`src/rtl/grid_pkg.sv`:
```
// Shared constants, state encoding and cell-address helper for the cursor-paint grid controller.
package grid_pkg;

  localparam int COLS   = 96;
  localparam int ROWS   = 54;
  localparam int ADDR_W = 13;
  localparam int CNT_W  = 13;
  localparam int CELLS  = COLS * ROWS;
  localparam int ROW_W  = 6;
  localparam int COL_W  = 7;

  typedef enum logic [2:0] {
    ST_CLEAR,
    ST_P_RD,
    ST_P_CHK,
    ST_P_WR,
    ST_IDLE
  } ctrl_state_t;

  // Row-major cell index; the multiply is by a constant so it reduces to shifts and adds.
  function automatic logic [ADDR_W-1:0] cell_index(input logic [ROW_W-1:0] row,
                                                   input logic [COL_W-1:0] col);
    return ADDR_W'(row) * ADDR_W'(COLS) + ADDR_W'(col);
  endfunction

endpackage

```
`src/rtl/btn_edge.sv`:
```
// Registers a synchronized button level and flags its rising edge for one cycle.
module btn_edge (
  input  logic CLK,
  input  logic RESET,
  input  logic level,
  output logic pulse
);

  logic level_q;

  always_ff @(posedge CLK or posedge RESET) begin
    if (RESET) level_q <= 1'b0;
    else       level_q <= level;
  end

  assign pulse = level & ~level_q;

endmodule

```
`src/rtl/grid_paint_ctrl.sv`:
```
// Cursor-paint sequencer: button moves, read-modify-write paint, clear sweep, and
// scanner-priority sharing of the single-port cell RAM.
//
// state    | meaning
// ST_CLEAR | writing 0 at sweep_addr, one cell per cycle
// ST_P_RD  | issuing read of the cell under the cursor
// ST_P_CHK | inspecting read data; already set -> done, else paint
// ST_P_WR  | writing 1 under the cursor and counting it
// ST_IDLE  | waiting for a button edge, no RAM access
module grid_paint_ctrl
  import grid_pkg::*;
(
  input  logic              CLK,
  input  logic              RESET,
  input  logic              btn_right,
  input  logic              btn_up,
  input  logic              btn_down,
  input  logic              btn_clear,
  input  logic              disp_req,
  input  logic [ADDR_W-1:0] disp_addr,
  output logic              disp_gnt,
  output logic              disp_vld,
  output logic              disp_data,
  output logic              mem_en,
  output logic              mem_we,
  output logic [ADDR_W-1:0] mem_addr,
  output logic              mem_wdata,
  input  logic              mem_rdata,
  output logic [ROW_W-1:0]  cur_row,
  output logic [COL_W-1:0]  cur_col,
  output logic [CNT_W-1:0]  cell_count,
  output logic              busy
);

  ctrl_state_t       state;
  logic [ADDR_W-1:0] sweep_addr;
  logic [ADDR_W-1:0] cell_addr;
  logic              right_edge;
  logic              up_edge;
  logic              down_edge;
  logic              clear_edge;
  logic [COL_W-1:0]  col_inc;
  logic [ROW_W-1:0]  row_inc;
  logic [ROW_W-1:0]  row_dec;

  btn_edge u_edge_right (.CLK(CLK), .RESET(RESET), .level(btn_right), .pulse(right_edge));
  btn_edge u_edge_up    (.CLK(CLK), .RESET(RESET), .level(btn_up),    .pulse(up_edge));
  btn_edge u_edge_down  (.CLK(CLK), .RESET(RESET), .level(btn_down),  .pulse(down_edge));
  btn_edge u_edge_clear (.CLK(CLK), .RESET(RESET), .level(btn_clear), .pulse(clear_edge));

  assign cell_addr = cell_index(cur_row, cur_col);
  assign col_inc   = (cur_col == COL_W'(COLS - 1)) ? '0 : cur_col + 1'b1;
  assign row_inc   = (cur_row == ROW_W'(ROWS - 1)) ? '0 : cur_row + 1'b1;
  assign row_dec   = (cur_row == '0) ? ROW_W'(ROWS - 1) : cur_row - 1'b1;

  assign disp_gnt  = disp_req;
  assign disp_data = mem_rdata;
  assign busy      = (state != ST_IDLE);

  always_ff @(posedge CLK or posedge RESET) begin
    if (RESET) begin
      state      <= ST_CLEAR;
      sweep_addr <= '0;
      cur_row    <= '0;
      cur_col    <= '0;
      cell_count <= '0;
      disp_vld   <= 1'b0;
    end else begin
      disp_vld <= disp_req;
      if (disp_req) begin
        // The scanner read lands on mem_rdata next cycle, so a pending check must re-read.
        if (state == ST_P_CHK) state <= ST_P_RD;
      end else begin
        case (state)
          ST_CLEAR: begin
            if (sweep_addr == ADDR_W'(CELLS - 1)) begin
              sweep_addr <= '0;
              cell_count <= '0;
              state      <= ST_P_RD;
            end else begin
              sweep_addr <= sweep_addr + 1'b1;
            end
          end
          ST_P_RD:  state <= ST_P_CHK;
          ST_P_CHK: state <= mem_rdata ? ST_IDLE : ST_P_WR;
          ST_P_WR: begin
            cell_count <= cell_count + 1'b1;
            state      <= ST_IDLE;
          end
          ST_IDLE: begin
            if (clear_edge) begin
              sweep_addr <= '0;
              state      <= ST_CLEAR;
            end else if (right_edge) begin
              cur_col <= col_inc;
              state   <= ST_P_RD;
            end else if (up_edge) begin
              cur_row <= row_inc;
              state   <= ST_P_RD;
            end else if (down_edge) begin
              cur_row <= row_dec;
              state   <= ST_P_RD;
            end
          end
          default: state <= ST_IDLE;
        endcase
      end
    end
  end

  always_comb begin
    mem_en    = 1'b0;
    mem_we    = 1'b0;
    mem_addr  = cell_addr;
    mem_wdata = 1'b0;
    if (disp_req) begin
      mem_en   = 1'b1;
      mem_addr = disp_addr;
    end else begin
      case (state)
        ST_CLEAR: begin
          mem_en   = 1'b1;
          mem_we   = 1'b1;
          mem_addr = sweep_addr;
        end
        ST_P_RD: mem_en = 1'b1;
        ST_P_WR: begin
          mem_en    = 1'b1;
          mem_we    = 1'b1;
          mem_wdata = 1'b1;
        end
        default: ;
      endcase
    end
  end

endmodule
```
`config.mk`:
```
export PLATFORM = asap7
export DESIGN_NAME = grid_paint_ctrl
export DESIGN_NICKNAME = d
export VERILOG_FILES = /design/src/rtl/grid_pkg.sv /design/src/rtl/btn_edge.sv /design/src/rtl/grid_paint_ctrl.sv
export SDC_FILE = /design/constraint.sdc
export NUM_CORES = 1
export LEC_CHECK = 0
export ABC_AREA = 1
export BUFFER_PORTS_ARGS = -buffer_cell BUFx4_ASAP7_75t_R
export CAP_MARGIN = 5
export CELL_PAD_IN_SITES_DETAIL_PLACEMENT = 1
export CELL_PAD_IN_SITES_GLOBAL_PLACEMENT = 1
export CORE_MARGIN = 2.5
export CORE_UTILIZATION = 30
export CORNER = BC
export CTS_CLUSTER_DIAMETER = 20
export DETAILED_ROUTE_END_ITERATION = 6
export PLACE_DENSITY = 0.56
export SLEW_MARGIN = 20
export SYNTH_ARGS = -nofsm -noshare
export SYNTH_HDL_FRONTEND = slang
export SYNTH_SLANG_ARGS = --single-unit
```
`constraint.sdc`:
```
# times in ps, capacitances in fF
create_clock -name CLK -period 340 [get_ports CLK]
set_input_delay 51 -clock CLK [delete_from_list [all_inputs] [get_ports CLK]]
set_output_delay 51 -clock CLK [all_outputs]
set_load 2 [all_outputs]
```
`asap7_excerpts/config.mk`:
```
# Excerpt of asap7/config.mk
# A value set with ?= is a default, which the design's own settings replace.
export DONT_USE_CELLS          = *x1p*_ASAP7* *xp*_ASAP7*
export DONT_USE_CELLS          += SDF* ICG*
export PLACE_DENSITY ?= 0.60
export MIN_ROUTING_LAYER       ?= M2
export MIN_CLK_ROUTING_LAYER   ?= M4
export MAX_ROUTING_LAYER       ?= M7
```
`asap7_excerpts/tech.lef`:
```
# Excerpt of asap7/lef/asap7_tech_1x_201209.lef
LAYER M1
  TYPE ROUTING ;
  DIRECTION VERTICAL ;
  PITCH 0.036 ;
  WIDTH 0.018 ;
END M1
LAYER M2
  TYPE ROUTING ;
  DIRECTION HORIZONTAL ;
  WIDTH 0.018 ;
  PITCH 0.045 0.036 ;
END M2
LAYER M3
  TYPE ROUTING ;
  DIRECTION VERTICAL ;
  PITCH 0.036 ;
  WIDTH 0.018 ;
END M3
LAYER M4
  TYPE ROUTING ;
  DIRECTION HORIZONTAL ;
  PITCH 0.048 ;
  WIDTH 0.024 ;
END M4
LAYER M5
  TYPE ROUTING ;
  DIRECTION VERTICAL ;
  PITCH 0.048 ;
  WIDTH 0.024 ;
END M5
LAYER M6
  TYPE ROUTING ;
  DIRECTION HORIZONTAL ;
  PITCH 0.064 ;
  WIDTH 0.032 ;
END M6
LAYER M7
  TYPE ROUTING ;
  DIRECTION VERTICAL ;
  PITCH 0.064 ;
  WIDTH 0.032 ;
  TYPE ROUTING ;
  DIRECTION VERTICAL ;
END M7
# Excerpt of asap7/lef/asap7sc7p5t_28_R_1x_220121a.lef
SITE asap7sc7p5t
  CLASS CORE ;
  SIZE 0.054 BY 0.270 ;
END asap7sc7p5t
```
`asap7_excerpts/setRC.tcl`:
```
# Excerpt of asap7/setRC.tcl
# Resistance in kohm and capacitance in fF, per um of wire. Final timing uses extracted values instead.
set_layer_rc -layer M2 -resistance 4.62311E-02 -capacitance 1.84542E-01
set_layer_rc -layer M3 -resistance 3.63251E-02 -capacitance 1.53955E-01
set_layer_rc -layer M4 -resistance 2.03083E-02 -capacitance 1.89434E-01
set_layer_rc -layer M5 -resistance 1.93005E-02 -capacitance 1.71593E-01
set_layer_rc -layer M6 -resistance 1.18619E-02 -capacitance 1.76146E-01
set_layer_rc -layer M7 -resistance 1.25311E-02 -capacitance 1.47030E-01
set_wire_rc -signal -resistance 3.23151E-02 -capacitance 1.73323E-01
set_wire_rc -clock -resistance 5.13971E-02 -capacitance 1.44549E-01
```
`asap7_excerpts/cells.lib`:
```
/* Parts of the Liberty data used for synthesis and timing (excerpt, values as in the source). It
   holds, for a selection of cell families, the type with the most total area after synthesis (run
   1). It also covers part of the worst setup path after synthesis (run 1). Delay tables are given
   for some arcs of that path, cut to the rows and columns near its slews and loads. Of an arc's
   conditions, only those that set its delay on the path are kept. The other tables are samples, cut
   to their first index points. All files have the units and conditions of the first. Everything
   else is left out. */
/* asap7/lib/NLDM/asap7sc7p5t_AO_RVT_FF_nldm_211120.lib.gz */
library (asap7sc7p5t_AO_RVT_FF_nldm_211120) {
  delay_model : table_lookup;
  capacitive_load_unit (1,ff);
  leakage_power_unit : "1pW";
  time_unit : "1ps";
  voltage_unit : "1V";
  input_threshold_pct_fall : 50;
  input_threshold_pct_rise : 50;
  nom_temperature : 0;
  nom_voltage : 0.77;
  output_threshold_pct_fall : 50;
  output_threshold_pct_rise : 50;
  slew_lower_threshold_pct_fall : 10;
  slew_lower_threshold_pct_rise : 10;
  slew_upper_threshold_pct_fall : 90;
  slew_upper_threshold_pct_rise : 90;
  operating_conditions (PVT_0P77V_0C) {
    process : 1;
    temperature : 0;
    voltage : 0.77;
  }
  lu_table_template (delay_template_7x7_x1) {
    variable_1 : input_net_transition;
    variable_2 : total_output_net_capacitance;
  }
  cell (AO21x1_ASAP7_75t_R) {
    area : 0.08748;
    pin (Y) {
      direction : output;
      function : "(A1 * A2) + (B)";
      max_capacitance : 46.08;
      timing () {
        related_pin : "B";
        timing_sense : positive_unate;
        timing_type : combinational;
        when : "(!A1 * A2)";
        cell_fall (delay_template_7x7_x1) {
          index_1 ("10, 20");
          index_2 ("0.72, 1.44, 2.88");
          values ( \
            "16.1007, 18.2854, 22.0666", \
            "18.1893, 20.3957, 24.1997" \
          );
        }
      }
    }
    pin (A1) {
      direction : input;
      capacitance : 0.620008;
    }
    pin (A2) {
      direction : input;
      capacitance : 0.634173;
    }
    pin (B) {
      direction : input;
      capacitance : 0.634463;
    }
  }
}
/* asap7/lib/NLDM/asap7sc7p5t_INVBUF_RVT_FF_nldm_220122.lib.gz */
library (asap7sc7p5t_INVBUF_RVT_FF_nldm_211120) {
  lu_table_template (delay_template_7x7_x1) {
    variable_1 : input_net_transition;
    variable_2 : total_output_net_capacitance;
  }
  cell (INVx1_ASAP7_75t_R) {
    area : 0.04374;
    pin (Y) {
      direction : output;
      function : "!A";
      max_capacitance : 46.08;
      timing () {
        related_pin : "A";
        timing_sense : negative_unate;
        timing_type : combinational;
        cell_rise (delay_template_7x7_x1) {
          index_1 ("10, 20, 40");
          index_2 ("1.44, 2.88, 5.76, 11.52");
          values ( \
            "8.77241, 12.5882, 20.1878, 35.2695", \
            "11.5546, 16.0743, 23.6779, 38.7117", \
            "15.3862, 21.4407, 30.6086, 45.8807" \
          );
        }
      }
    }
    pin (A) {
      direction : input;
      capacitance : 0.683716;
    }
  }
}
/* asap7/lib/NLDM/asap7sc7p5t_OA_RVT_FF_nldm_211120.lib.gz */
library (asap7sc7p5t_OA_RVT_FF_nldm_211120) {
  cell (OAI21x1_ASAP7_75t_R) {
    area : 0.11664;
    leakage_power () {
      value : 91.5746;
    }
    pin (Y) {
      direction : output;
      function : "(!A1 * !A2) + (!B)";
      max_capacitance : 46.08;
    }
    pin (A1) {
      direction : input;
      capacitance : 1.23921;
    }
    pin (A2) {
      direction : input;
      capacitance : 1.07892;
    }
    pin (B) {
      direction : input;
      capacitance : 1.37889;
    }
  }
}
/* asap7/lib/NLDM/asap7sc7p5t_SIMPLE_RVT_FF_nldm_211120.lib.gz */
library (asap7sc7p5t_SIMPLE_RVT_FF_nldm_250407) {
  lu_table_template (delay_template_7x7) {
    variable_1 : input_net_transition;
    variable_2 : total_output_net_capacitance;
  }
  cell (FAx1_ASAP7_75t_R) {
    area : 0.20412;
    pin (CON) {
      direction : output;
      function : "(!A * !B) + (!A * !CI) + (!B * !CI)";
      max_capacitance : 46.08;
    }
    pin (SN) {
      direction : output;
      function : "(A * B * !CI) + (A * !B * CI) + (!A * B * CI) + (!A * !B * !CI)";
      max_capacitance : 46.08;
      timing () {
        related_pin : "CI";
        timing_sense : positive_unate;
        timing_type : combinational;
        when : "(!A * B)";
        cell_fall (delay_template_7x7) {
          index_1 ("10, 20");
          index_2 ("0.72, 1.44, 2.88");
          values ( \
            "27.638, 36.8233, 54.9027", \
            "30.5261, 39.8049, 57.9584" \
          );
        }
      }
    }
    pin (A) {
      direction : input;
      capacitance : 2.04328;
    }
    pin (B) {
      direction : input;
      capacitance : 2.24198;
    }
    pin (CI) {
      direction : input;
      capacitance : 1.65129;
    }
  }
  cell (NOR2x1_ASAP7_75t_R) {
    area : 0.08748;
    cell_leakage_power : 45.8729;
    leakage_power () {
      value : 45.8729;
    }
    pin (Y) {
      direction : output;
      function : "(!A * !B)";
      max_capacitance : 46.08;
    }
    pin (A) {
      direction : input;
      capacitance : 1.08944;
    }
    pin (B) {
      direction : input;
      capacitance : 1.10419;
    }
  }
  cell (OR2x2_ASAP7_75t_R) {
    area : 0.08748;
    pin (Y) {
      direction : output;
      function : "(A) + (B)";
      max_capacitance : 92.16;
      timing () {
        related_pin : "B";
        timing_sense : positive_unate;
        timing_type : combinational;
        cell_fall (delay_template_7x7) {
          index_1 ("10, 20");
          index_2 ("1.44, 2.88");
          values ( \
            "17.7157, 20.1673", \
            "20.7449, 23.1828" \
          );
        }
      }
    }
    pin (A) {
      direction : input;
      capacitance : 0.574119;
    }
    pin (B) {
      direction : input;
      capacitance : 0.572042;
    }
  }
  cell (XOR2x2_ASAP7_75t_R) {
    area : 0.16038;
    cell_leakage_power : 157.72;
    leakage_power () {
      value : 157.72;
    }
    pin (Y) {
      direction : output;
      function : "(A * !B) + (!A * B)";
      max_capacitance : 92.16;
    }
    pin (A) {
      direction : input;
      capacitance : 0.995826;
    }
    pin (B) {
      direction : input;
      capacitance : 1.08174;
    }
  }
}
/* asap7/lib/NLDM/asap7sc7p5t_SEQ_RVT_FF_nldm_220123.lib */
library (asap7sc7p5t_SEQ_RVT_FF_nldm_220123) {
  lu_table_template (delay_template_7x7) {
    variable_1 : input_net_transition;
    variable_2 : total_output_net_capacitance;
  }
  power_lut_template (passive_power_template_7x1) {
    variable_1 : input_transition_time;
  }
  cell (DFFASRHQNx1_ASAP7_75t_R) {
    area : 0.37908;
    leakage_power () {
      value : 190.671;
    }
    pin (QN) {
      direction : output;
      function : "IQN";
      max_capacitance : 46.08;
      timing () {
        related_pin : "CLK";
        timing_sense : non_unate;
        timing_type : rising_edge;
        cell_fall (delay_template_7x7) {
          index_1 ("5, 10");
          index_2 ("1.44, 2.88");
          values ( \
            "40.4407, 46.7566", \
            "41.9779, 48.2945" \
          );
        }
      }
    }
    pin (CLK) {
      direction : input;
      capacitance : 0.503152;
      internal_power () {
        when : "(!D * !RESETN * !SETN * !QN)";
        rise_power (passive_power_template_7x1) {
          index_1 ("5, 10");
          values ( \
            "0.3345, 0.32966" \
          );
        }
      }
    }
    pin (D) {
      direction : input;
      capacitance : 0.623429;
    }
    pin (RESETN) {
      direction : input;
      capacitance : 0.802909;
    }
    pin (SETN) {
      direction : input;
      capacitance : 1.16446;
    }
    ff (IQN,IQNN) {
      clear : "!SETN";
      clocked_on : "CLK";
      next_state : "!D";
      preset : "!RESETN";
    }
  }
}
```
# After elaboration in Yosys (flattened, before gate mapping)
# Cells that the tools add are included.
# Widths: inputs -> output; s select.
[totals] register_bits=47 in_bits=21 out_inout_bits=46 wordCells=80
[classes] add_sub_neg=6 mul=1 n_eq_ne=13 n_mux=27 bitwise=11 reduce_logical=12
[ops] cell="$mux 13" count=5
[ops] cell="$pmux 13 s2" count=2
[ops] cell="$add 13x1->13 const B" count=2
[ops] cell="$mux 3" count=8
[ops] cell="$mux 6" count=4
[ops] cell="$add 13x7->13" count=1
[ops] cell="$eq 13x13->1 const B" count=1
[ops] cell="$pmux 3 s4" count=1
[ops] cell="$reduce_and 3->1" count=3
[ops] cell="$mul 6x2->8 const B" count=1
[ops] cell="$add 7x1->7 const B" count=1
[ops] cell="$eq 7x7->1 const B" count=1
[ops] cell="$mux 7" count=1
[ops] cell="$not 1->1" count=7
[ops] cell="$add 6x1->6 const B" count=1
[ops] cell="$eq 3x2->1 const B" count=2
[ops] cell="$eq 6x6->1 const B" count=1
[ops] cell="$logic_not 6->1" count=1
[ops] cell="$mux 1" count=6
[ops] cell="$ne 3x3->1 const B" count=2
[ops] cell="$ne 6x5->1 const B" count=1
[ops] cell="$reduce_bool 2->1" count=3
[ops] cell="$sub 6x1->6 const B" count=1
[ops] cell="$reduce_and 5->1" count=1
[ops] cell="9 further kinds" count=13

# Logic depth before layout (Yosys ltp)
# Gate-level depths: netlist (run 1).
[depth] depth_word=8 depth_mapped=10 depth_no_buf=9

# Hierarchy
# A second synthesis (run 1) with hierarchy kept.
[unflattened] cells_unflattened=429 hier_area_um2=53.931
[modules_own_cells] module="grid_paint_ctrl" n_inst=1 cells_per_inst=413 area_each_um2=51.482 seq_area_each_um2=16.300
[modules_own_cells] module="btn_edge" n_inst=4 cells_per_inst=4 area_each_um2=0.612 seq_area_each_um2=0.379

# Worst setup path after synthesis (run 1)
# Ideal clock, no wire load.
[synth_timing] path_type="register -> output" from="register cur_row[3]" to="output port mem_addr[12]" t_arrival_ps=238.7 required_ps=289.0 path_slack_ps=50.3 stages_incl_launch_ff=10 n_path_buf=1 path_cell_list="DFFASRHQNx1 -> BUFx3 -> INVx1 -> NOR2x1 -> AO21x1 -> FAx1 -> INVx1 -> NOR3x1 -> OR2x2 -> AO21x1"
[synth_between] elab_chain_cells=4
[synth_rtl] element="start: declaration" line="grid_paint_ctrl.sv:29" rtl="output logic [ROW_W-1:0] cur_row,"
[synth_rtl] element="start signal: assignment" line="grid_paint_ctrl.sv:98" rtl="cur_row <= row_inc;"
[synth_rtl] element="start signal: assignment" line="grid_paint_ctrl.sv:101" rtl="cur_row <= row_dec;"
[synth_rtl] element="$mul 6x2->8" line="grid_pkg.sv:23" rtl="return ADDR_W'(row) * ADDR_W'(COLS) + ADDR_W'(col);"
[synth_rtl] element="$add 13x7->13" line="grid_pkg.sv:23"
[synth_rtl] element="$mux 13" line="grid_paint_ctrl.sv:120" rtl="case (state)"
[synth_rtl] element="$mux 13" line="grid_paint_ctrl.sv:116" rtl="if (disp_req) begin"
[synth_rtl] element="end: declaration" line="grid_paint_ctrl.sv:26" rtl="output logic [ADDR_W-1:0] mem_addr,"
# No other way between the ends.

# Worst setup path in the final report (run 1)
[layout_timing] from="register cur_row[0]" to="output port mem_addr[10]"
# The elaborated chain is that of the path after synthesis.

# Use of the excerpt's cells after synthesis (run 1)
[synth_cell_usage] lib_cell="DFFASRHQNx1" count=47 total_area_um2=17.817
[synth_cell_usage] lib_cell="OAI21x1" count=42 total_area_um2=4.899
[synth_cell_usage] lib_cell="XOR2x2" count=23 total_area_um2=3.689
[synth_cell_usage] lib_cell="NOR2x1" count=41 total_area_um2=3.587
[synth_cell_usage] lib_cell="INVx1" count=61 total_area_um2=2.668
[synth_cell_usage] lib_cell="AO21x1" count=28 total_area_um2=2.449
[synth_cell_usage] lib_cell="OR2x2" count=5 total_area_um2=0.437
[synth_cell_usage] lib_cell="FAx1" count=2 total_area_um2=0.408
[synth_cell_usage] lib_cell="types not in the excerpt (31)" count=163 total_area_um2=17.365
[synth_cell_usage] lib_cell="all cells" count=412 total_area_um2=53.319

# Cell delays on the worst setup path before layout (run 1)
# Ideal clock, no wire load.
[synth_path_start] path_type="register -> output" launch_clock_arrival_ps=0.0
[synth_path_arcs] lib_cell="DFFASRHQNx1" arc="CLK->QN" edges="rise->fall" in_slew_ps=0.0 fanout=2 load_fF=2.73 arc_delay_ps=44.6 out_arrival_ps=44.6
[synth_path_arcs] lib_cell="BUFx3" arc="A->Y" edges="fall->fall" in_slew_ps=26.1 fanout=7 load_fF=5.91 arc_delay_ps=22.8 out_arrival_ps=67.4
[synth_path_arcs] lib_cell="INVx1" arc="A->Y" edges="fall->rise" in_slew_ps=13.5 fanout=5 load_fF=5.31 arc_delay_ps=20.2 out_arrival_ps=87.6
[synth_path_arcs] lib_cell="NOR2x1" arc="A->Y" edges="rise->fall" in_slew_ps=33.7 fanout=2 load_fF=1.21 arc_delay_ps=14.8 out_arrival_ps=102.4
[synth_path_arcs] lib_cell="AO21x1" arc="B->Y" edges="fall->fall" in_slew_ps=16.1 fanout=1 load_fF=1.65 arc_delay_ps=20.1 out_arrival_ps=122.5
[synth_path_arcs] lib_cell="FAx1" arc="CI->SN" edges="fall->fall" in_slew_ps=11.9 fanout=2 load_fF=2.02 arc_delay_ps=44.7 out_arrival_ps=167.2
[synth_path_arcs] lib_cell="INVx1" arc="A->Y" edges="fall->rise" in_slew_ps=37.7 fanout=2 load_fF=2.43 arc_delay_ps=19.0 out_arrival_ps=186.1
[synth_path_arcs] lib_cell="NOR3x1" arc="B->Y" edges="rise->fall" in_slew_ps=23.5 fanout=2 load_fF=1.66 arc_delay_ps=15.9 out_arrival_ps=202.0
[synth_path_arcs] lib_cell="OR2x2" arc="B->Y" edges="fall->fall" in_slew_ps=17.1 fanout=1 load_fF=0.61 arc_delay_ps=18.5 out_arrival_ps=220.5
[synth_path_arcs] lib_cell="AO21x1" arc="A1->Y" edges="fall->fall" in_slew_ps=6.1 fanout=1 load_fF=2.00 arc_delay_ps=18.2 out_arrival_ps=238.7
[synth_path_end] t_arrival_ps=238.7 required_ps=289.0 path_slack_ps=50.3

==> results of run 1 <==
[metrics by stage]
stage / total power, mW / utilization [%] / instances
5_1_grt: 1.479 / 38.29 / 628
2_1_floorplan: 1.041 / - / 458
3_3_place_gp: 1.227 / 37.14 / 610
4_1_cts: 1.388 / 37.83 / 620
6_report: 1.413 / 38.29 / 628
3_5_place_dp: 1.231 / 37.14 / 610
[cells in the final DEF (no fill, tap or decap), types with 2 or more instances in the layout]
cell type | netlist | final
INVx1 | 61 | 59
AND4x1 | 6 | 6
TIEHIx1 | 1 | 47
AND2x2 | 18 | 18
XNOR2x2 | 2 | 2
AND3x1 | 11 | 11
OR2x2 | 5 | 5
AO221x1 | 7 | 7
BUFx6f | 1 | 2
AOI211x1 | 2 | 2
INVx2 | 3 | 5
AOI21x1 | 18 | 18
NOR2x1 | 41 | 41
BUFx4 | 0 | 71
FAx1 | 2 | 2
AO22x1 | 5 | 5
INVx4 | 2 | 2
OA211x2 | 2 | 2
NOR3x1 | 7 | 7
AO21x1 | 28 | 28
OR4x1 | 6 | 6
OAI21x1 | 42 | 42
BUFx3 | 5 | 15
DFFASRHQNx1 | 47 | 47
NAND2x1 | 37 | 37
NOR2x2 | 3 | 3
XOR2x2 | 23 | 23
NAND3x1 | 4 | 4
OA21x2 | 4 | 4
[critical path, cell delays in order, from the launching register on]
cell	delay (ps)
DFFASRHQNx1	50
BUFx6f	19
XNOR2x2	32
FAx1	27
INVx1	13
AOI21x1	18
NAND3x1	14
XOR2x2	26
AO21x1	13
BUFx4	19
[power groups by stage]
stage                     Clock (mW)  Combinational [mW]  Sequential (mW)
final                          0.139               0.955            0.320
after global routing           0.150                1.00            0.326
after CTS                      0.142               0.926            0.320
after detailed placement           0               0.903            0.328
after global placement             0               0.901            0.326
after floorplan                    0               0.739            0.302
[final timing paths]
path,startpoint,endpoint
hold / removal,btn_up,u_edge_up.level_q$_DFF_PP0_
setup reg to reg,state[2]$_DFFE_PP0P_,cell_count[11]$_DFFE_PP0P_
min in group asynchronous,RESET,cell_count[11]$_DFFE_PP0P_
hold reg to reg,sweep_addr[3]$_DFFE_PP0P_,sweep_addr[3]$_DFFE_PP0P_
max in group asynchronous,RESET,sweep_addr[2]$_DFFE_PP0P_
setup / recovery,cur_row[0]$_DFFE_PP0P_,mem_addr[10]
[what timing repair did]
item                                   4_1_cts  5_1_grt
resized for setup                            0        3
pin swaps                                    2        4
setup buffers                                3        8
endpoints found under the hold margin        0        0
setup endpoints to repair                    4        3
[per-layer routing]
| metal | wire [µm] | share of wire (%) | vias up |
|---|---|---|---|
| M7 | 0 | 0 | - |
| M3 | 690 | 50 | 132 |
| M1 | - | - | 1529 |
| M6 | 0 | 0 | 0 |
| M4 | 71 | 5.1 | 65 |
| M2 | 559 | 40 | 2237 |
| M5 | 71 | 5.1 | 0 |
[sequential cells by signal, indices dropped and copies added, names as in the netlist]
name / count
u_edge_clear.level_q: 1
cur_row: 6
cell_count: 13
state: 3
u_edge_right.level_q: 1
sweep_addr: 13
u_edge_up.level_q: 1
cur_col: 7
disp_vld: 1
u_edge_down.level_q: 1
[logic make-up after synthesis]
group	Yosys count
adder cells (fa/ha/maj)	2
AO/OA/AOI/OAI	110
buffers and inverters	82
flip-flops	47
other	1
XOR/XNOR	25
AND/OR/NAND/NOR	145
[final cells by class]
class	instances	area, µm²	share of cell area (%)
multi-input cells	282	30.94	46.94
clock buffers	7	0.9185	1.393
tie cells	47	2.056	3.119
well taps	96	2.799	4.247
flip-flops and latches	47	17.82	27.03
inverters	66	3.047	4.623
repair buffers	83	8.340	12.65
==> metrics.md, run 1 <==
| Metric | Value |
|---|---|
| Die height | ~18 µm |
| N_diodes | 0 |
| # setup viols final | 0 |
| GRT M2 Usage | 10.60% |
| Hold path cells | 1 |
| CTS HTree Levels | 2 |
| Synth warn | 1 |
| RSZ-0062 raised after global routing | no |
| Gr usage total | under 10% |
| Share of power burned in combinational logic | about two thirds |
| Vias | roughly 4000 |
| Mapped Area | 53.32 µm² |
| Skew final | about 3.6 ps |
| Cts bufs inserted | 5 |
| Routed len/inst | about 2.2 µm |
| Sequential share of the synthesized area | between 30% and 40% |
| Design area | ~66 µm² |
| CTS max path bufs | 2 |
| First-pass DRT Iterations | 3 |
| CP Max Fanout | 8 |
| Post-Syn Area per Cell | 0.1294 µm² |
| Final Max Slew Viols | 0 |
| Largest net degree at the start of global routing | 29 |
| CTS tree | built |
| Synth Flop Type | DFFASRHQNx1 |
| Setup TNS | 0 ps |
| Sw Share | between 40 and 50% |
| Pre-CTS WS | roughly 30 ps |
| Most instantiated library cell after synthesis | INVx1 |
| Rel. slew slack | 57.03% |
| Drt total wl | approximately 1.4 mm |
| Required @ worst endpoint | 289 ps |
| Critical Path Start Type | flip-flop |
| Crit path DAT | 278 ps |
| Crit path kind | flip-flop to primary output |
| RePlAce Congestion | 0.5558 |
| Worst-Margin Slew | 137.5 ps |
| Most crowded layer after global routing | M2 |
| Root buffer cell | BUFx4 |
| Area of placed instances | around 64 µm² |
| Compound-gate portion of the synthesized area | a little under a quarter |
| Fill count | between 1000 and 1500 |
| Drc violations | 0 |
| Number of I/O pins | 67 |
| Xor and xnor area share after synthesis | around 7.5% |
| DR iter-0 viols | 47 |
| Seq cells post-synth | 47 |
| Fin crit share | a little under 100% |
| Final hold vios | 0 |
| Worst hold margin | between 8 and 9 ps |
| Status | complete, no violations |
| Max Cap Violations | 0 |
| Most frequent cells after synthesis | 61 x INVx1, 47 x DFFASRHQNx1, 42 x OAI21x1, 41 x NOR2x1, 37 x NAND2x1 |
| Port bufs | 66 |
| Synth top area share | around 33% |
| Synth Instances | about 410 |
| M4 Use GR | around 1.9% |
| Area growth from synthesis to layout | 23.63% |
| Clk pwr share | roughly 10% |
| Worst skew pair latency | between 40 and 50 ps |
| Core footprint | approximately 170 µm² |
| Main combinational cell family by area after synthesis | simple AND/OR/NAND/NOR gates |
| Worst-case reg-to-reg path depth | 8 |
| Max frequency | around 3.0 GHz |
| LEAKAGE | 35.13 nW |
| CP endpoint kind | primary output |
| Final worst slack | about 11 ps |
| Final net count | approximately 560 |
| Worst min-delay path category | input port to flip-flop |
| Global-route wire length before repair | 2.143 mm |
| M3 usage | approximately a tenth |
| Internal | about 800 µW |
| Cts-stage hold buffer count | 0 |
| GRT Residual Overflow | 0 |
| NetSw | 635.7 µW |
| Seq pwr share | 22.6% |
| Dominant cell type by area after synthesis | DFFASRHQNx1 |
| Post-DRT Antenna Nets | 0 |
| Yosys cell types | 39 |
| R2R Setup Slk | between 100 and 150 ps |
| Dpl hpwl | 1.137 mm |
| Pwr Density | ~21000 nW/µm² |
| Die area | between 300 and 400 µm² |
| Vias in the first global route | about 3800 |
| Clock-pin slew on the worst setup and hold paths | 20 ps |
| Synth async-reset ratio | 100.0% |
| Initial Util | 30.97% |
| Vias per inst | ~6.3 |
| Layout cell share with drive strength beyond 1 | between 20 and 30% |
| CTS sink cnt | between 40 and 50 |
| Post-synthesis simple-gate area fraction | a little over a quarter |
| Die Width | approximately 18 µm |
| Area share of fa/ha/maj cells after synthesis | less than 1% |
| Post-layout min period | ~330 ps |
| Top cells by area, synth | DFFASRHQNx1 33%, OAI21x1 9.2%, XOR2x2 6.9% |
| Cell Rows | 48 |
| Peak supply drop | ~5000 µV |
Note: power is estimated with default switching activity, not from simulation.
==> inputs of run 2 (changes only) <==
--- a/config.mk
+++ b/config.mk
@@ -8,14 +8,14 @@
 export ABC_AREA = 1
 export BUFFER_PORTS_ARGS = -buffer_cell BUFx4_ASAP7_75t_R
 export CAP_MARGIN = 5
-export CELL_PAD_IN_SITES_DETAIL_PLACEMENT = 1
-export CELL_PAD_IN_SITES_GLOBAL_PLACEMENT = 1
+export CELL_PAD_IN_SITES_DETAIL_PLACEMENT = 2
+export CELL_PAD_IN_SITES_GLOBAL_PLACEMENT = 2
 export CORE_MARGIN = 2.5
 export CORE_UTILIZATION = 30
 export CORNER = BC
 export CTS_CLUSTER_DIAMETER = 20
 export DETAILED_ROUTE_END_ITERATION = 6
-export PLACE_DENSITY = 0.56
+export PLACE_DENSITY = 0.66
 export SLEW_MARGIN = 20
 export SYNTH_ARGS = -nofsm -noshare
 export SYNTH_HDL_FRONTEND = slang
==> metrics.md, run 2 (same netlist as run 1, synthesis figures left out) <==
| Metric | Value |
|---|---|
| Worst-Margin Slew | 148.6 ps (+11.10 ps) |
| CP endpoint kind | primary output |
| CP max stage delay | 56 ps (+6 ps) |
| Dpl hpwl | 1.192 mm (+4.8%) |
| Status | complete, no violations |
| # setup viols final | 0 (unchanged) |
| Largest net degree at the start of global routing | 27 (-6.9%) |
| Required @ worst endpoint | 289 ps (about the same) |
| Internal | 758.4 µW (-2.4%) |
| Crit path launch | cur_row[1]$_DFFE_PP0P_ |
| Sw Share | 45.67% (+0.68 points) |
| Die height | 18.33 µm (unchanged) |
| Worst hold margin | 9.153 ps (+0.2770 ps) |
| Clock-pin slew on the worst setup and hold paths | 21 ps (about the same) |
| Clk pwr share | 10.2% (+0.4 points) |
| Final Util | 38.06% (-0.23 points) |
| M4 WL | 96 µm (+35%) |
| Worst path slowest cell | DFFASRHQNx1 |
| Family with the most delay on the worst path | flip-flops |
| Pwr Total | 1.396 mW (-1.2%) |
| Core footprint | 172.2 µm² (unchanged) |
| Area growth from synthesis to layout | 22.89% |
| Port bufs | 66 (unchanged) |
| Buf/Inv on CP | 3 (unchanged) |
| Pre-CTS WS | 26.77 ps (-3.313 ps) |
| N_diodes | 0 (unchanged) |
| RSZ-0062 raised after global routing | no |
| Layout cell share with drive strength beyond 1 | 29.17% (-0.53 points) |
| First-pass DRT Iterations | 3 (unchanged) |
| Crit path DAT | 277 ps (about the same) |
| Rel. slew slack | 53.56% (-3.5 points) |
| Largest registers | cell_count: 13 flops, sweep_addr: 13 flops, cur_col: 7 flops |
| Final worst slack | 11.91 ps (+1.187 ps) |
| Post-layout min period | 328.1 ps (-1.187 ps) |
| Most common cell after layout, fill and taps aside | BUFx4 |
| Gr usage total | 5.277% (+0.24 points) |
| Vias per inst | 6.431 (+1.9%) |
| Min-Delay Startpoint | btn_up |
| DR iter-0 viols | 49 (+4.3%) |
| Final hold vios | 0 (unchanged) |
| Die Width | 18.33 µm (unchanged) |
| Pwr Density | 21300 nW/µm² (-0.62%) |
| Final Max Slew Viols | 0 (unchanged) |
| Cts-stage hold buffer count | 0 (unchanged) |
| Vias | 4013 (+1.3%) |
| LEAKAGE | 34.81 nW (-0.90%) |
| Share of power burned in combinational logic | 66.9% (-0.7 points) |
| Cts bufs inserted | 5 (unchanged) |
| GRT Residual Overflow | 0 (unchanged) |
| CTS HTree Levels | 2 (unchanged) |
| Design area | 65.52 µm² (-0.60%) |
| CTS sink cnt | 47 (unchanged) |
| Fill count | 1052 (-3.0%) |
| Routed len/inst | 2.338 µm (+5.5%) |
| Final net count | 550 (-0.90%) |
| Critical Path Start Type | flip-flop |
| RePlAce Congestion | 0.5429 (-2.3%) |
| M3 routed WL | 739 µm (+7.1%) |
| Area of placed instances | 63.95 µm² (unchanged) |
| Skew final | 3.278 ps (-0.3511 ps) |
| CTS max path bufs | 2 (unchanged) |
| Vias in the first global route | 3999 (+4.3%) |
| Worst min-delay path category | input port to flip-flop |
| Post-Layout Cell Count | 624 (-0.64%) |
| Peak supply drop | 4987 µV (-0.82%) |
| Cell Rows | 48 (unchanged) |
| Max Used Layer | M5 |
| Routed length on M2 | 552 µm (-1.3%) |
| Drt total wl | 1.459 mm (+4.8%) |
| Reg2reg start | sweep_addr[0]$_DFFE_PP0P_ |
| Critical path cell sequence | INVx1 -> NAND2x1 -> AO21x1 -> FAx1 -> BUFx3 -> NAND3x1 -> XOR2x2 -> AO21x1 -> BUFx4 |
| CTS tree | built |
| Worst-case reg-to-reg path depth | 7 (-1) |
| Leading cell types in the layout, fill and taps excluded | 70 x BUFx4, 59 x INVx1, 47 x DFFASRHQNx1, 47 x TIEHIx1, 42 x OAI21x1 |
| Cell repeated most along the worst path | AO21x1 |
| Seq pwr share | 22.9% (+0.3 points) |
| CP Max Fanout | 5 (-3) |
| Worst skew pair latency | 45 ps (about the same) |
| Drc violations | 0 (unchanged) |
| Stages on the worst setup path | 9 (unchanged) |
| Placed cell count | 610 (unchanged) |
| Max frequency | 3.048 GHz (+0.36%) |
| Max Cap Violations | 0 (unchanged) |
| Initial Util | 30.97% (unchanged) |
| Post-DRT Antenna Nets | 0 (unchanged) |
| Die area | 336.0 µm² (unchanged) |
| Root buffer cell | BUFx4 |
| Number of I/O pins | 67 (unchanged) |
| NetSw | 637.5 µW (+0.29%) |
| Setup TNS | 0 ps (unchanged) |
| Global-route wire length before repair | 2.256 mm (+5.3%) |
| Crit path kind | flip-flop to primary output |
| Hold path cells | 1 (unchanged) |
| Fin crit share | 96.50% (-0.35 points) |
-- run 2: cell types whose count changed in the layout (fill, tap and decap cells not counted), sizes merged --
cell	delta
INV	+1
BUF	-5
-- run 2: power by group through the flow --
stage	logic [mW]	clock network, mW	registers (mW)
6_report	0.934	0.142	0.320
3_3_place_gp	0.898	0	0.326
3_5_place_dp	0.904	0	0.328
4_1_cts	0.933	0.147	0.320
2_1_floorplan	0.739	0	0.302
5_1_grt	0.981	0.153	0.326
-- run 2: timing repair --
| item | 4_1_cts | 5_1_grt |
|---|---|---|
| setup buffers | 5 | 1 |
| pin swaps | 3 | 8 |
| endpoints found under the setup margin | 4 | 4 |
| resized for setup | 0 | 4 |
-- run 2: final timing paths --
kind,end,slack [ps]
worst max-delay path,mem_addr[10],12
max in group asynchronous,cell_count[12]$_DFFE_PP0P_,222
worst max register to register,cell_count[10]$_DFFE_PP0P_,85
worst min-delay path,u_edge_up.level_q$_DFF_PP0_,9
min in group asynchronous,sweep_addr[4]$_DFFE_PP0P_,43
worst min register to register,sweep_addr[3]$_DFFE_PP0P_,44
-- run 2: layer usage --
layer,vias to the layer above,track usage (%)
M1,1520,-
M2,2281,10.56
M3,151,11.15
M4,61,2.055
M5,0,1.768
M6,0,0
M7,-,0
-- run 2: worst register-to-register path, stage by stage, from the launching register on --
cell         delay [ps]
DFFASRHQNx1          58
NOR2x1               18
AND2x2               20
AND4x1               33
AOI21x1              48
NOR2x2               28
INVx4                18
OAI21x1              20
-- run 2: final cells by class --
type                            instances  area, µm²  share of cell area [%]
Multi-Input combinational cell        282      30.94                   47.22
Sequential cell                        47      17.82                   27.19
Timing Repair Buffer                   78      7.859                   11.99
Inverter                               66      3.062                   4.673
Tap cell                               96      2.799                   4.272
Tie cell                               47      2.056                   3.138
Clock buffer                            7     0.9185                   1.402
Clock inverter                          1    0.07290                  0.1113
==> inputs of run 3 (changes only) <==
--- a/config.mk
+++ b/config.mk
@@ -11,11 +11,11 @@
 export CELL_PAD_IN_SITES_DETAIL_PLACEMENT = 2
 export CELL_PAD_IN_SITES_GLOBAL_PLACEMENT = 2
 export CORE_MARGIN = 2.5
-export CORE_UTILIZATION = 30
+export CORE_UTILIZATION = 37
 export CORNER = BC
 export CTS_CLUSTER_DIAMETER = 20
 export DETAILED_ROUTE_END_ITERATION = 6
-export PLACE_DENSITY = 0.66
+export PLACE_DENSITY = 0.78
 export SLEW_MARGIN = 20
 export SYNTH_ARGS = -nofsm -noshare
 export SYNTH_HDL_FRONTEND = slang
==> metrics.md, run 3 (same netlist as run 1, synthesis figures left out) <==
| Metric | Value |
|---|---|
| Peak supply drop | 8407 µV (+69%) |
| Status | complete, no violations |
| Family with the most delay on the worst path | XOR/XNOR gates |
| GRT Residual Overflow | 0 (unchanged) |
| Area growth from synthesis to layout | 21.77% |
| Dpl hpwl | 1.150 mm (-3.5%) |
| CTS sink cnt | 47 (unchanged) |
| Clock-pin slew on the worst setup and hold paths | 21 ps (about the same) |
| Internal | 730.1 µW (-3.7%) |
| CTS max path bufs | 2 (unchanged) |
| Port bufs | 66 (unchanged) |
| Design area | 64.92 µm² (-0.91%) |
| Final net count | 550 (unchanged) |
| Rel. slew slack | 76.63% (+23 points) |
| Core footprint | 138.6 µm² (-20%) |
| Die height | 17.00 µm (-7.2%) |
| N_diodes | 0 (unchanged) |
| NetSw | 635.1 µW (-0.38%) |
| Skew final | 3.018 ps (-0.2604 ps) |
| CTS tree | built |
| Pre-CTS WS | 49.17 ps (+22.40 ps) |
| Required @ worst endpoint | 289 ps (about the same) |
| LEAKAGE | 34.52 nW (-0.84%) |
| Worst skew pair latency | 44 ps (about the same) |
| Global-route wire length before repair | 2.189 mm (-3.0%) |
| Cell Rows | 43 (-10%) |
| # setup viols final | 0 (unchanged) |
| Vias | 4020 (+0.17%) |
| Seq pwr share | 22.8% (about the same) |
| Sw Share | 46.52% (+0.85 points) |
| Largest registers | cell_count: 13 flops, sweep_addr: 13 flops, cur_col: 7 flops |
| Setup TNS | 0 ps (unchanged) |
| Fin crit share | 97.19% (+0.69 points) |
| Max Cap Violations | 0 (unchanged) |
| Routed len/inst | 2.295 µm (-1.8%) |
| Final Util | 46.86% (+8.8 points) |
| First-pass DRT Iterations | 2 (-1) |
| Drt total wl | 1.407 mm (-3.6%) |
| Pwr Density | 21030 nW/µm² (-1.3%) |
| Buf/Inv on CP | 3 (unchanged) |
| Worst hold margin | 8.937 ps (-0.2157 ps) |
| DR iter-0 viols | 102 (+110%) |
| CTS HTree Levels | 2 (unchanged) |
| Area of placed instances | 63.83 µm² (-0.18%) |
| Critical Path Start Type | flip-flop |
| Crit path DAT | 279 ps (+2 ps) |
| CP Max Fanout | 9 (+4) |
| Die Width | 17.00 µm (-7.2%) |
| Number of I/O pins | 67 (unchanged) |
| Placed cell count | 602 (-1.3%) |
| Max frequency | 3.026 GHz (-0.71%) |
| Gr usage total | 6.031% (+0.75 points) |
| Final hold vios | 0 (unchanged) |
| Final Max Slew Viols | 0 (unchanged) |
| Largest net degree at the start of global routing | 48 (+78%) |
| RSZ-0062 raised after global routing | yes |
| Layout cell share with drive strength beyond 1 | 28.84% (-0.32 points) |
| CP max stage delay | 52 ps (-4 ps) |
| Clk pwr share | 8.1% (-2.1 points) |
| RePlAce Congestion | 0.5518 (+1.6%) |
| Root buffer cell | BUFx4 |
| Die area | 289.1 µm² (-14%) |
| Crit path kind | flip-flop to primary output |
| Worst path slowest cell | DFFASRHQNx1 |
| Most common cell after layout, fill and taps aside | BUFx4 |
| Pwr Total | 1.365 mW (-2.2%) |
| Worst min-delay path category | input port to flip-flop |
| Critical path cell sequence | BUFx6f -> XNOR2x2 -> FAx1 -> INVx1 -> AOI21x1 -> NAND3x1 -> XOR2x2 -> AO21x1 -> BUFx4 |
| Drc violations | 0 (unchanged) |
| Cts-stage hold buffer count | 0 (unchanged) |
| Post-layout min period | 330.4 ps (+2.357 ps) |
| Cts bufs inserted | 5 (unchanged) |
| Share of power burned in combinational logic | 69.1% (+2.2 points) |
| Vias per inst | 6.558 (+2.0%) |
| CP endpoint kind | primary output |
| Initial Util | 38.48% (+7.5 points) |
| Post-DRT Antenna Nets | 0 (unchanged) |
| Leading cell types in the layout, fill and taps excluded | 71 x BUFx4, 60 x INVx1, 47 x DFFASRHQNx1, 47 x TIEHIx1, 42 x OAI21x1 |
| Final worst slack | 9.550 ps (-2.357 ps) |
| Post-Layout Cell Count | 613 (-1.8%) |
| Vias in the first global route | 4055 (+1.4%) |
| Worst-Margin Slew | 74.80 ps (-73.81 ps) |
==> run 3: cell count changes in the layout (fill, tap and decap cells not counted), sizes merged <==
cell  before  now
BUF       85   83
INV       67   68
==> run 3: path summary, 6_finish.rpt <==
check	from	to	slack, ps	cells after the start
worst min-delay path	btn_up	u_edge_up.level_q$_DFF_PP0_	9	1
worst min register to register	sweep_addr[3]$_DFFE_PP0P_	sweep_addr[3]$_DFFE_PP0P_	45	1
worst max register to register	state[2]$_DFFE_PP0P_	cur_row[5]$_DFFE_PP0P_	115	8
worst max-delay path	cur_row[1]$_DFFE_PP0P_	mem_addr[10]	10	9
max in group asynchronous	RESET	cur_row[2]$_DFFE_PP0P_	285	3
min in group asynchronous	RESET	cell_count[2]$_DFFE_PP0P_	31	3
==> run 3: worst reg2reg max path, stage by stage, from the launching register on <==
cell,delay (ps)
DFFASRHQNx1,64
INVx4,15
AND3x1,25
AND3x1,24
NAND2x1,21
INVx2,21
AND3x1,24
NOR2x1,9
NOR2x1,9
==> run 3: cell type report <==
cell class,instances,area [µm²]
tap,86,2.508
fill,961,73.63
sequential,47,17.82
clock buffer,5,0.5103
timing repair buffer,78,7.902
multi-input combinational,282,30.94
inverter,66,3.033
clock inverter,2,0.1604
tie,47,2.056
==> run 3: power groups by stage <==
stage	sequential (mW)	clock, mW	combinational, mW
floorplan	0.302	0	0.739
global placement	0.316	0	0.909
detailed placement	0.317	0	0.917
CTS	0.312	0.114	0.931
global route	0.317	0.120	0.989
finish	0.312	0.111	0.943
==> run 3: metal layers <==
metal / up-vias / global-route usage [%] / wire [µm]
M6: 2 / 0 / 0
M2: 2280 / 11.76 / 514
M7: - / 0 / 0
M5: 4 / 2.290 / 78
M3: 146 / 13.07 / 730
M1: 1519 / - / -
M4: 69 / 2.060 / 84
==> run 3: what timing repair did <==
item / CTS / global route
setup endpoints to repair: 2 / 4
pin swaps: 2 / 3
gates resized for setup: 0 / 2
setup buffers: 1 / 3
hold endpoints to repair: 0 / 0
